<file path="config.mk">
export PLATFORM = ihp-sg13g2
export DESIGN_NAME = traffic_light_monitor
export DESIGN_NICKNAME = d
export VERILOG_FILES = /design/src/rtl/traffic_light_monitor.sv
export SDC_FILE = /design/constraint.sdc
export NUM_CORES = 1
export LEC_CHECK = 0
export BUFFER_PORTS_ARGS = -buffer_cell sg13g2_buf_4
export CAP_MARGIN = 20
export CELL_PAD_IN_SITES_DETAIL_PLACEMENT = 2
export CELL_PAD_IN_SITES_GLOBAL_PLACEMENT = 2
export CORE_MARGIN = 20
export CORE_UTILIZATION = 42
export DETAILED_ROUTE_END_ITERATION = 10
export GPL_TIMING_DRIVEN = 0
export PLACE_DENSITY = 0.82
export SKIP_LAST_GASP = 1
export SYNTH_ARGS = -nofsm -noshare
export SYNTH_HDL_FRONTEND = slang
export SYNTH_SLANG_ARGS = --single-unit
</file>
<file path="constraint.sdc">
create_clock -name clk -period 4.8 [get_ports clk]
set_input_delay 0.24 -clock clk [delete_from_list [all_inputs] [get_ports clk]]
set_output_delay 0.24 -clock clk [all_outputs]
set_load 0.005 [all_outputs]
</file>
<file path="src/rtl/traffic_light_monitor.sv">
// Passive checker for the traffic_light_controller2 light/sensor interface.
// Optional first-error capture ports are enabled by defining MON_FIRST_ERR_EN.
module traffic_light_monitor #(
  parameter int unsigned YEL_CYC    = 2,
  parameter int unsigned STARVE_MAX = 20,
  parameter int unsigned CNT_W      = 8
) (
  input  logic             clk,
  input  logic             reset,
  input  logic             e_left_sensor,
  input  logic             e_str_sensor,
  input  logic             w_left_sensor,
  input  logic             w_str_sensor,
  input  logic             ns_sensor,
  input  logic [1:0]       e_left_light,
  input  logic [1:0]       e_str_light,
  input  logic [1:0]       w_left_light,
  input  logic [1:0]       w_str_light,
  input  logic [1:0]       ns_light,
  output logic             conflict_err,
  output logic [4:0]       seq_err,
  output logic [4:0]       starve_err,
  output logic [CNT_W-1:0] err_cnt,
  output logic             mon_ok
`ifdef MON_FIRST_ERR_EN
  ,
  output logic [2:0]       first_err_dir,
  output logic [1:0]       first_err_type
`endif
);

  localparam logic [1:0] ColRed    = 2'd0;
  localparam logic [1:0] ColGreen  = 2'd1;
  localparam logic [1:0] ColYellow = 2'd2;

  localparam int unsigned DW = $clog2(YEL_CYC + 2);
  localparam int unsigned SW = $clog2(STARVE_MAX + 1);
  localparam logic [DW-1:0] YelLim    = DW'(YEL_CYC);
  localparam logic [DW-1:0] DwellMax  = DW'(YEL_CYC + 1);
  localparam logic [SW-1:0] StarveLim = SW'(STARVE_MAX);

  // Direction index order: 0 e_left, 1 e_str, 2 w_left, 3 w_str, 4 ns
  logic [1:0] light [5];
  logic [4:0] sensor;

  assign light[0] = e_left_light;
  assign light[1] = e_str_light;
  assign light[2] = w_left_light;
  assign light[3] = w_str_light;
  assign light[4] = ns_light;
  assign sensor   = {ns_sensor, w_str_sensor, w_left_sensor, e_str_sensor, e_left_sensor};

  logic [1:0]    prev_q   [5];
  logic [DW-1:0] dwell_q  [5];
  logic [DW-1:0] dwell_d  [5];
  logic [SW-1:0] starve_q [5];
  logic [SW-1:0] starve_d [5];

  logic [4:0]       nonred;
  logic [4:0]       trans_ok;
  logic [4:0]       long_stay;
  logic [4:0]       short_stay;
  logic             conflict_d;
  logic [4:0]       conflict_dirs;
  logic [4:0]       seq_d;
  logic [4:0]       starve_err_d;
  logic [3:0]       err_sum;
  logic [CNT_W:0]   cnt_sum;
  logic [CNT_W-1:0] err_cnt_d;

  always_comb begin
    nonred       = '0;
    trans_ok     = '0;
    long_stay    = '0;
    short_stay   = '0;
    seq_d        = '0;
    starve_err_d = '0;
    for (int d = 0; d < 5; d++) begin
      dwell_d[d]  = '0;
      starve_d[d] = '0;
      nonred[d]   = (light[d] != ColRed);

      case (prev_q[d])
        ColRed:    trans_ok[d] = (light[d] == ColRed)    || (light[d] == ColGreen);
        ColGreen:  trans_ok[d] = (light[d] == ColGreen)  || (light[d] == ColYellow);
        ColYellow: trans_ok[d] = (light[d] == ColYellow) || (light[d] == ColRed);
        default:   trans_ok[d] = 1'b0;
      endcase

      // Dwell saturates at YEL_CYC+1 so an overstay is reported once and the
      // eventual yellow->red of that episode is not reported again.
      if (light[d] == ColYellow) begin
        if (prev_q[d] == ColYellow) begin
          dwell_d[d] = (dwell_q[d] == DwellMax) ? DwellMax : dwell_q[d] + 1'b1;
        end else begin
          dwell_d[d] = DW'(1);
        end
        long_stay[d] = (dwell_d[d] == DwellMax) && (dwell_q[d] != DwellMax);
      end
      short_stay[d] = (prev_q[d] == ColYellow) && (light[d] == ColRed) && (dwell_q[d] < YelLim);
      seq_d[d]      = !trans_ok[d] || long_stay[d] || short_stay[d];

      if (sensor[d] && (light[d] == ColRed)) begin
        starve_d[d]     = (starve_q[d] == StarveLim) ? starve_q[d] : starve_q[d] + 1'b1;
        starve_err_d[d] = (starve_d[d] == StarveLim) && (starve_q[d] != StarveLim);
      end
    end

    conflict_dirs[0] = nonred[0] && (nonred[3] || nonred[4]);
    conflict_dirs[1] = nonred[1] && (nonred[2] || nonred[4]);
    conflict_dirs[2] = nonred[2] && (nonred[1] || nonred[4]);
    conflict_dirs[3] = nonred[3] && (nonred[0] || nonred[4]);
    conflict_dirs[4] = nonred[4] && (|nonred[3:0]);
    conflict_d       = |conflict_dirs;

    err_sum   = 4'(conflict_d) + 4'($countones(seq_d)) + 4'($countones(starve_err_d));
    cnt_sum   = {1'b0, err_cnt} + (CNT_W + 1)'(err_sum);
    err_cnt_d = cnt_sum[CNT_W] ? {CNT_W{1'b1}} : cnt_sum[CNT_W-1:0];
  end

  always_ff @(posedge clk) begin
    if (reset) begin
      conflict_err <= 1'b0;
      seq_err      <= '0;
      starve_err   <= '0;
      err_cnt      <= '0;
      mon_ok       <= 1'b1;
      for (int d = 0; d < 5; d++) begin
        prev_q[d]   <= ColRed;
        dwell_q[d]  <= '0;
        starve_q[d] <= '0;
      end
    end else begin
      conflict_err <= conflict_d;
      seq_err      <= seq_d;
      starve_err   <= starve_err_d;
      err_cnt      <= err_cnt_d;
      mon_ok       <= (err_cnt_d == '0);
      for (int d = 0; d < 5; d++) begin
        prev_q[d]   <= light[d];
        dwell_q[d]  <= dwell_d[d];
        starve_q[d] <= starve_d[d];
      end
    end
  end

`ifdef MON_FIRST_ERR_EN
  logic [2:0] first_dir_d;
  logic [1:0] first_type_d;

  function automatic logic [2:0] lowest_dir(input logic [4:0] v);
    lowest_dir = 3'd0;
    for (int i = 4; i >= 0; i--) begin
      if (v[i]) lowest_dir = 3'(i);
    end
  endfunction

  always_comb begin
    first_dir_d  = first_err_dir;
    first_type_d = first_err_type;
    if (first_err_type == 2'd0) begin
      if (conflict_d) begin
        first_type_d = 2'd1;
        first_dir_d  = lowest_dir(conflict_dirs);
      end else if (|seq_d) begin
        first_type_d = 2'd2;
        first_dir_d  = lowest_dir(seq_d);
      end else if (|starve_err_d) begin
        first_type_d = 2'd3;
        first_dir_d  = lowest_dir(starve_err_d);
      end
    end
  end

  always_ff @(posedge clk) begin
    if (reset) begin
      first_err_dir  <= '0;
      first_err_type <= '0;
    end else begin
      first_err_dir  <= first_dir_d;
      first_err_type <= first_type_d;
    end
  end
`endif

endmodule

</file>
==> out/qor.txt, run 1 <==
status -> complete, but fails checks
violated checks -> max-fanout violations
# hold bufs at CTS -> 0
CTS clock-pin slew for the worst setup and hold paths -> 30 ps
Synth top area share -> 46.1%
Max Slew Vio Count -> 0
RD Place Congestion -> 0.477
kind of critical path -> reg -> reg
# rows -> 33
area delta synth->final -> 20.0%
max-fanout violation count -> 1
Starting Density -> 43.4%
endpoints failing hold -> 0
final net count -> 569
Fill cells -> 1015
critical path launch point -> starve_q[0][10]$_SDFF_PP0_
top_reg_cell synth -> dfrbpq_1
Setup-failing EPs final -> 0
synth unique cells -> 34
startpoint type of the worst setup path -> flop
Remaining DRCs -> 0
latest clock arrival within the worst-skew pair -> 330 ps
Total Routed Length -> 13.9 mm
WP data arrival -> 3140 ps
die area -> 28300 sq um
crit share post-route -> 60.9%
Crit Path Max Fanout -> 7
Worst Path Required -> 5020 ps
slowest cell on the critical path -> xnor2_1
Slew @ Worst Pin -> 382 ps
Die Span Y -> 168 um
crit path to -> err_cnt[6]$_SDFF_PP0_
well tap count -> 0
Inst Count DP -> 533
total global routing overflow -> 0
R2R cell count -> 16
power per cell area -> 185 nW/um^2
cell count after synthesis -> 436
Root Buffer -> buf_4
largest cells by area after synthesis -> dfrbpq_1, xnor2_1, nor2_1
maximum number of pins on one net before global-route repair -> 17
Lkg Pwr -> 507 nW
normalized max-slew margin -> 84.8%
area leader, netlist -> dfrbpq_1
reg2reg end -> err_cnt[6]$_SDFF_PP0_
antenna diode count -> 0
maxcap violations -> 0
worst min-delay path class -> in -> reg
Initial DRC Count -> 96
vias in the first global route -> 3437
most frequent cells in the layout -> dfrbpq_1, tiehi, nor2_1
FF-to-FF Start -> starve_q[0][10]$_SDFF_PP0_
TritonCTS Buffers -> 17
Period minus WS final -> 2920 ps
worst clock skew -> 3.69 ps
Pre-antenna DRT Iters -> 6
Setup TNS -> 0 ps
slowest stage delay, CP -> 330 ps
post-synthesis sequential area ratio -> 46.1%
IO Port Bufs -> 28
worst path cell trace -> nand2_1, nor4_2, xnor2_1, xnor2_1, xnor2_1, mux2_1, nand4_1, buf_4, nand3_1, or2_1, a22oi_1, buf_4, or2_1, buf_4, nand4_1, mux2_1
Synth Area per Inst -> 15.8 sq um
Yosys warnings -> 4
CTS resizes -> 0
fmax -> 342 MHz
clk sinks -> 65
DR vias/cell -> 5.53
Hold Worst Slack -> 69.8 ps
antenna violations before repair -> 0
Layout Utilization -> 52.0%
CTS tree -> done
share of layout cells above drive strength 1 -> 12.7%
CP Capture Type -> flop
HPWL after detailed placement -> 10.7 mm
Post-CTS Setup Inserts -> 0
Routed Antenna Nets -> 0
unrepaired setup endpoints after global routing -> false
Longest Clk Path Bufs -> 2
r2r setup slk -> 1880 ps
per-cell routed wire length -> 24.6 um
first-pass GRT wire length -> 22.5 mm
flops & latches, synth -> 65
Tot GR Track Use -> 6.95%
Post-Layout Cell Count -> 565
core area -> 15900 sq um
via count -> 3126
H-tree Lvls -> 4
mapped cell area -> 6910 sq um
io pins -> 37
worst vdd ir -> 5030 uV
Total Power -> 1.54 mW
chip width -> 168 um
## cell type report
cell class / count / area (sq um) / area share [%]
Buffer: 29 / 314 / 3.79
Multi-Input combinational cell: 322 / 3300 / 39.8
Timing Repair Buffer: 33 / 443 / 5.34
Clock inverter: 15 / 81.6 / 0.985
Tie cell: 65 / 472 / 5.69
Inverter: 19 / 103 / 1.25
Sequential cell: 65 / 3180 / 38.4
Clock buffer: 17 / 392 / 4.73
## synth_stat cells (3+ instances only)
library cell   n
a21o_1        11
a21oi_1       15
a221oi_1       5
a22oi_1        3
and2_1         4
and3_1         4
buf_1         14
buf_2          6
buf_4          6
buf_8          3
dfrbpq_1      65
inv_1         19
mux2_1         4
nand2_1       22
nand2b_1      20
nand3_1       25
nand3b_1       5
nand4_1        9
nor2_1        48
nor2b_1       28
nor3_1        17
nor4_1         7
nor4_2         5
o21ai_1       29
or2_1         11
or3_1          3
xnor2_1       25
xor2_1        13
## state kept, by name (all words and copies together), names as in the netlist
signal and count:
mon_ok 1, seq_err 5, prev_q 10, conflict_err 1, err_cnt 8, dwell_q 10, starve_q 25, starve_err 5
## worst min-delay path by stage
stage / start / end / slack, ps / cells past startpoint
after floorplan: starve_q[0][2]$_SDFF_PP0_ / starve_err[0]$_SDFF_PP0_ / 280 / 1
after global placement: dwell_q[0][0]$_SDFF_PP0_ / dwell_q[0][1]$_SDFF_PP0_ / 290 / 2
after detailed placement: dwell_q[0][0]$_SDFF_PP0_ / dwell_q[0][1]$_SDFF_PP0_ / 300 / 2
after CTS: w_left_light[0] / prev_q[0][4]$_SDFF_PP0_ / 60 / 2
after global routing: e_left_light[0] / dwell_q[0][0]$_SDFF_PP0_ / 50 / 2
final: w_left_light[0] / prev_q[0][4]$_SDFF_PP0_ / 70 / 2
## through the flow
step	cell area, sq um	worst slack [ps]
finish	8290	1880
floorplan	7370	2280
global route	8290	1630
detailed placement	7810	1840
CTS	8290	1900
global placement	7780	1910
## layer usage
metal,wire [um],vias up,global-route usage [%]
Metal5,0,-,0
Metal2,8480,1394,19.7
Metal1,-,1708,-
Metal4,135,0,0.0645
Metal3,5260,24,9.30
## worst max-delay path: cells and delay by family (launching register included)
family          cells  cell delay [ps]
xor+xnor            3              720
buf+inv             3              350
flops               1              230
compound gates      1               90
simple gates        7             1000
mux                 2              410
## cell families after synthesis
group,share of synthesized area [%]
other,0.105
muxes,1.63
AOI/OAI and AO/OA,9.95
and+or+nand+nor,28.2
DFF,46.1
buffers and inverters,6.04
xor gates and xnor gates,7.99
## power breakdown
group / switching (mW) / total, mW / internal [mW]
clock: 0.170 / 0.431 / 0.260
sequential: 0.0156 / 0.784 / 0.768
combinational: 0.166 / 0.320 / 0.154
total: 0.352 / 1.54 / 1.18
(Power assumes the default switching activity.)
==> run 2: changes to the inputs <==
Settings changed: CORE_UTILIZATION 42 to 36, PLACE_DENSITY 0.82 to 0.74.
Clock period 4.8 ns to 2.4 ns, I/O delays scaled along.
==> out/qor.txt, run 2 (synthesized netlist as in run 1, its figures left out) <==
Setup-failing EPs final -> 9
DR WL Metal3 -> 5.72 mm
most frequent cells in the layout -> tiehi, buf_1, dfrbpq_1
Worst Path Required -> 2610 ps
Starting Density -> 37.8%
P_sw -> 0.750 mW
sw frac -> 23.6%
Metal2 Routed Length -> 9.11 mm
CP Capture Type -> flop
Longest Clk Path Bufs -> 2
total global routing overflow -> 0
status -> complete, but fails checks
violated checks -> max-fanout violations, negative setup slack
slowest stage delay, CP -> 210 ps
commonest non-fill, non-tap cell in the layout -> tiehi
Lkg Pwr -> 627 nW
chip width -> 179 um
sequential power share -> 49.4%
vias in the first global route -> 3658
Post-Layout Cell Count -> 618
Hold Worst Slack -> 17.0 ps
antenna diode count -> 0
Pint -> 2.43 mW
maxcap violations -> 0
clock share of power -> 27.2%
core area -> 18300 sq um
Setup TNS -> -726 ps
via count -> 3368
well tap count -> 0
Total Routed Length -> 15.0 mm
die area -> 31900 sq um
Total Power -> 3.18 mW
# rows -> 35
IO Port Bufs -> 28
Largest regs -> starve_q x25, dwell_q x10, prev_q x10
Remaining DRCs -> 0
Slew @ Worst Pin -> 419 ps
worst min-delay path class -> in -> reg
Final WS setup -> -134 ps
Period minus WS final -> 2530 ps
antenna violations before repair -> 0
HPWL after detailed placement -> 10.6 mm
DR vias/cell -> 5.45
Die Span Y -> 179 um
Routed Antenna Nets -> 0
Crit Path Max Fanout -> 8
max reg flops -> 25
largest reg by FF count -> starve_q
crit share post-route -> 106%
Crit path max-delay family -> simple AND/OR/NAND/NOR gates
routed wl Metal4 -> 164 um
power per cell area -> 361 nW/um^2
worst path cell trace -> nand2b_1, nor4_2, buf_1, buf_1, or2_1, a21oi_2, xnor2_1, xnor2_1, xnor2_1, buf_2, buf_4, or2_1, a221oi_1, a22oi_1, buf_4, or2_1, buf_8, buf_1, and3_1, nor4_2
TritonCTS Buffers -> 17
io pins -> 37
clk sinks -> 65
Inst Count DP -> 533
Root Buffer -> buf_4
fmax -> 395 MHz
worst vdd ir -> 5540 uV
combinational power share -> 23.4%
Initial DRC Count -> 145
H-tree Lvls -> 4
first-pass GRT wire length -> 23.6 mm
per-cell routed wire length -> 24.3 um
endpoints failing hold -> 0
slowest cell on the critical path -> dfrbpq_1
buffers and inverters on the worst path -> 7
Top Layer Used -> Metal4
WP data arrival -> 2740 ps
CTS clock-pin slew for the worst setup and hold paths -> 40 ps
unrepaired setup endpoints after global routing -> true
max-fanout violation count -> 1
maximum number of pins on one net before global-route repair -> 17
Tot GR Track Use -> 6.54%
Max Slew Vio Count -> 0
RD Place Congestion -> 0.479
share of layout cells above drive strength 1 -> 14.7%
normalized max-slew margin -> 83.3%
kind of critical path -> reg -> reg
latest clock arrival within the worst-skew pair -> 340 ps
CTS tree -> done
startpoint type of the worst setup path -> flop
area delta synth->final -> 27.4%
worst clock skew -> 13.1 ps
Pre-antenna DRT Iters -> 4
final net count -> 622
## run 2: timing repair
item                       4_1_cts  5_1_grt
gates resized for setup         17        2
hold endpoints to repair        12        0
setup endpoints to repair        9        9
pin swaps                       24       10
setup buffers                   33       13
hold buffers                     9        0
## run 2: layout make-up
cell class                      count  area (sq um)
Tie cell                           65           472
Multi-Input combinational cell    322          3320
Sequential cell                    65          3200
Inverter                           19           103
Timing Repair Buffer               88           938
Clock inverter                     15          81.6
Buffer                             27           290
Clock buffer                       17           392
Fill cell                        1192          9490
## run 2: worst paths after layout
check / to / startpoint / slack, ps / cells past startpoint
max: err_cnt[5]$_SDFF_PP0_ / starve_q[0][12]$_SDFF_PP0_ / -130 / 20
min: dwell_q[0][6]$_SDFF_PP0_ / w_str_light[0] / 20 / 3
max reg2reg: err_cnt[5]$_SDFF_PP0_ / starve_q[0][12]$_SDFF_PP0_ / -130 / 20
min reg2reg: starve_q[0][10]$_SDFF_PP0_ / starve_q[0][10]$_SDFF_PP0_ / 300 / 1
## run 2: power by group through the flow
stage                     Sequential, mW  Combinational [mW]  Clock (mW)
final                               1.57               0.745       0.864
after global routing                1.58               0.814       0.945
after CTS                           1.57               0.715       0.891
after detailed placement            1.58               0.640           0
after global placement              1.58               0.612           0
after floorplan                     1.57               0.467           0
## run 2: through the flow
stage / setup slack, ps / util, % / instance area, sq um
after floorplan: 2.90 / - / 7370
after global placement: -378 / 42.5 / 7780
after detailed placement: -432 / 42.7 / 7810
after CTS: -71.7 / 47.6 / 8700
after global routing: -273 / 48.1 / 8800
final: -134 / 48.1 / 8800
## run 2: per-layer routing
layer / global-route usage, % / up-vias
Metal5: 0 / -
Metal4: 0.0716 / 0
Metal3: 9.17 / 34
Metal2: 18.0 / 1518
Metal1: - / 1816
## run 2: worst register-to-register path, delay by kind of cell, from the launching register on
family / cells / stage delay (ps)
and+or+nand+nor: 7 / 800
xor gates and xnor gates: 3 / 360
buffers and inverters: 7 / 620
DFF: 1 / 210
AOI/OAI and AO/OA: 3 / 410
==> run 3: changes to the inputs <==
Settings changed: RECOVER_POWER set to 50.
==> out/qor.txt, run 3 (synthesized netlist as in run 1, its figures left out) <==
antenna violations before repair -> 0
Post-Layout Cell Count -> 618
latest clock arrival within the worst-skew pair -> 340 ps
largest reg by FF count -> starve_q
antenna diode count -> 0
clk sinks -> 65
buffers and inverters on the worst path -> 7
worst vdd ir -> 5540 uV
hold path cells -> 3
vias in the first global route -> 3658
per-cell routed wire length -> 24.2 um
maxcap violations -> 0
Tot GR Track Use -> 6.54%
slowest stage delay, CP -> 190 ps
Endpoint, Worst Hold -> dwell_q[0][6]$_SDFF_PP0_
sequential power share -> 49.4%
power per cell area -> 362 nW/um^2
r2r setup slk -> -130 ps
unrepaired setup endpoints after global routing -> true
IO Port Bufs -> 28
Period minus WS final -> 2530 ps
H-tree Lvls -> 4
combinational power share -> 23.4%
reg2reg end -> err_cnt[5]$_SDFF_PP0_
worst clock skew -> 13.1 ps
max-fanout violation count -> 1
FF-to-FF Start -> dwell_q[0][6]$_SDFF_PP0_
CP Capture Type -> flop
HPWL after detailed placement -> 10.6 mm
area post-placement -> 7810 sq um
Crit path max-delay family -> compound AO/OA/AOI/OAI gates
well tap count -> 0
Die Span Y -> 179 um
post-route cell area -> 8790 sq um
R2R cell count -> 20
die area -> 31900 sq um
violated checks -> max-fanout violations, negative setup slack
Hold Worst Slack -> 17.4 ps
Final WS setup -> -127 ps
Root Buffer -> buf_4
CTS tree -> done
core area -> 18300 sq um
slowest cell on the critical path -> dfrbpq_2
Initial DRC Count -> 149
Crit Path Max Fanout -> 8
Worst Path Required -> 2610 ps
kind of critical path -> reg -> reg
Largest regs -> starve_q x25, dwell_q x10, prev_q x10
Place WS -> -432 ps
sw frac -> 23.6%
Setup-failing EPs final -> 9
Total Routed Length -> 15.0 mm
Pre-antenna DRT Iters -> 4
Starting Density -> 37.8%
via count -> 3363
Inst Count DP -> 533
Longest Clk Path Bufs -> 2
crit share post-route -> 105%
Worst Min Path Start -> w_str_light[0]
share of layout cells above drive strength 1 -> 14.2%
P_sw -> 0.750 mW
io pins -> 37
total global routing overflow -> 0
status -> complete, but fails checks
normalized max-slew margin -> 83.3%
fmax -> 396 MHz
max reg flops -> 25
WP data arrival -> 2740 ps
Slew @ Worst Pin -> 419 ps
RD Place Congestion -> 0.479
Pint -> 2.43 mW
endpoints failing hold -> 0
most frequent cells in the layout -> tiehi, buf_1, dfrbpq_1
Routed Antenna Nets -> 0
CTS clock-pin slew for the worst setup and hold paths -> 40 ps
first-pass GRT wire length -> 23.6 mm
worst min-delay path class -> in -> reg
startpoint type of the worst setup path -> flop
Lkg Pwr -> 628 nW
# rows -> 35
final net count -> 622
worst path cell trace -> nand2b_1, a21o_1, a221oi_1, buf_2, xnor2_1, buf_2, nand2_1, a21o_1, xnor2_1, buf_2, buf_4, or2_1, a221oi_1, a22oi_1, buf_4, or2_1, buf_8, buf_1, and3_1, nor4_2
Max Slew Vio Count -> 0
maximum number of pins on one net before global-route repair -> 17
commonest non-fill, non-tap cell in the layout -> tiehi
TritonCTS Buffers -> 17
area delta synth->final -> 27.2%
chip width -> 179 um
DR vias/cell -> 5.44
most frequent CP cell -> buf_2
clock share of power -> 27.2%
Remaining DRCs -> 0
[run 3: worst min-delay path, delay by kind of cell]
family / cells / cell delay (ps)
buf+inv: 1 / 80
compound gates: 1 / 30
simple gates: 1 / 90
[run 3: timing repair]
| item | in CTS | in global routing |
|---|---|---|
| hold endpoints to repair | 12 | 0 |
| setup buffers | 33 | 13 |
| resized for setup | 17 | 2 |
| pin swaps | 24 | 10 |
| endpoints found under the setup margin | 9 | 9 |
| hold buffers | 9 | 0 |
[run 3: power groups by stage]
| stage | sequential (mW) | clock, mW | combinational [mW] |
|---|---|---|---|
| 4_1_cts | 1.57 | 0.891 | 0.715 |
| 3_3_place_gp | 1.58 | 0 | 0.612 |
| 2_1_floorplan | 1.57 | 0 | 0.467 |
| 5_1_grt | 1.58 | 0.945 | 0.813 |
| 6_report | 1.57 | 0.863 | 0.743 |
| 3_5_place_dp | 1.58 | 0 | 0.640 |
[run 3: worst max-delay path by stage]
stage,depth (start not counted),end,from
after global placement,16,err_cnt[6]$_SDFF_PP0_,starve_q[0][0]$_SDFF_PP0_
after floorplan,17,err_cnt[6]$_SDFF_PP0_,w_left_light[1]
after global routing,20,err_cnt[6]$_SDFF_PP0_,dwell_q[0][6]$_SDFF_PP0_
final,20,err_cnt[5]$_SDFF_PP0_,dwell_q[0][6]$_SDFF_PP0_
after CTS,18,err_cnt[6]$_SDFF_PP0_,starve_q[0][2]$_SDFF_PP0_
after detailed placement,16,err_cnt[6]$_SDFF_PP0_,starve_q[0][1]$_SDFF_PP0_
[run 3: layer usage]
| layer | up-vias | wire [um] | global-route usage, % |
|---|---|---|---|
| Metal3 | 36 | 5720 | 9.17 |
| Metal4 | 0 | 210 | 0.0716 |
| Metal5 | - | 0 | 0 |
| Metal2 | 1512 | 9060 | 18.0 |
| Metal1 | 1815 | - | - |
[run 3: area by class of cell]
class                      count  area, sq um
fill                        1194         9500
sequential                    65         3200
multi-input combinational    322         3320
clock inverter                15         81.6
buffer                        27          283
clock buffer                  17          392
timing repair buffer          88          931
inverter                      19          103
tie                           65          472
[run 3: through the flow]
step / power (mW) / util, % / setup TNS, ps
6_report: 3.18 / 48.0 / -676
5_1_grt: 3.33 / 48.0 / -2060
4_1_cts: 3.18 / 47.6 / -207
3_5_place_dp: 2.22 / 42.7 / -3330
3_3_place_gp: 2.20 / 42.5 / -2770
2_1_floorplan: 2.04 / - / 0
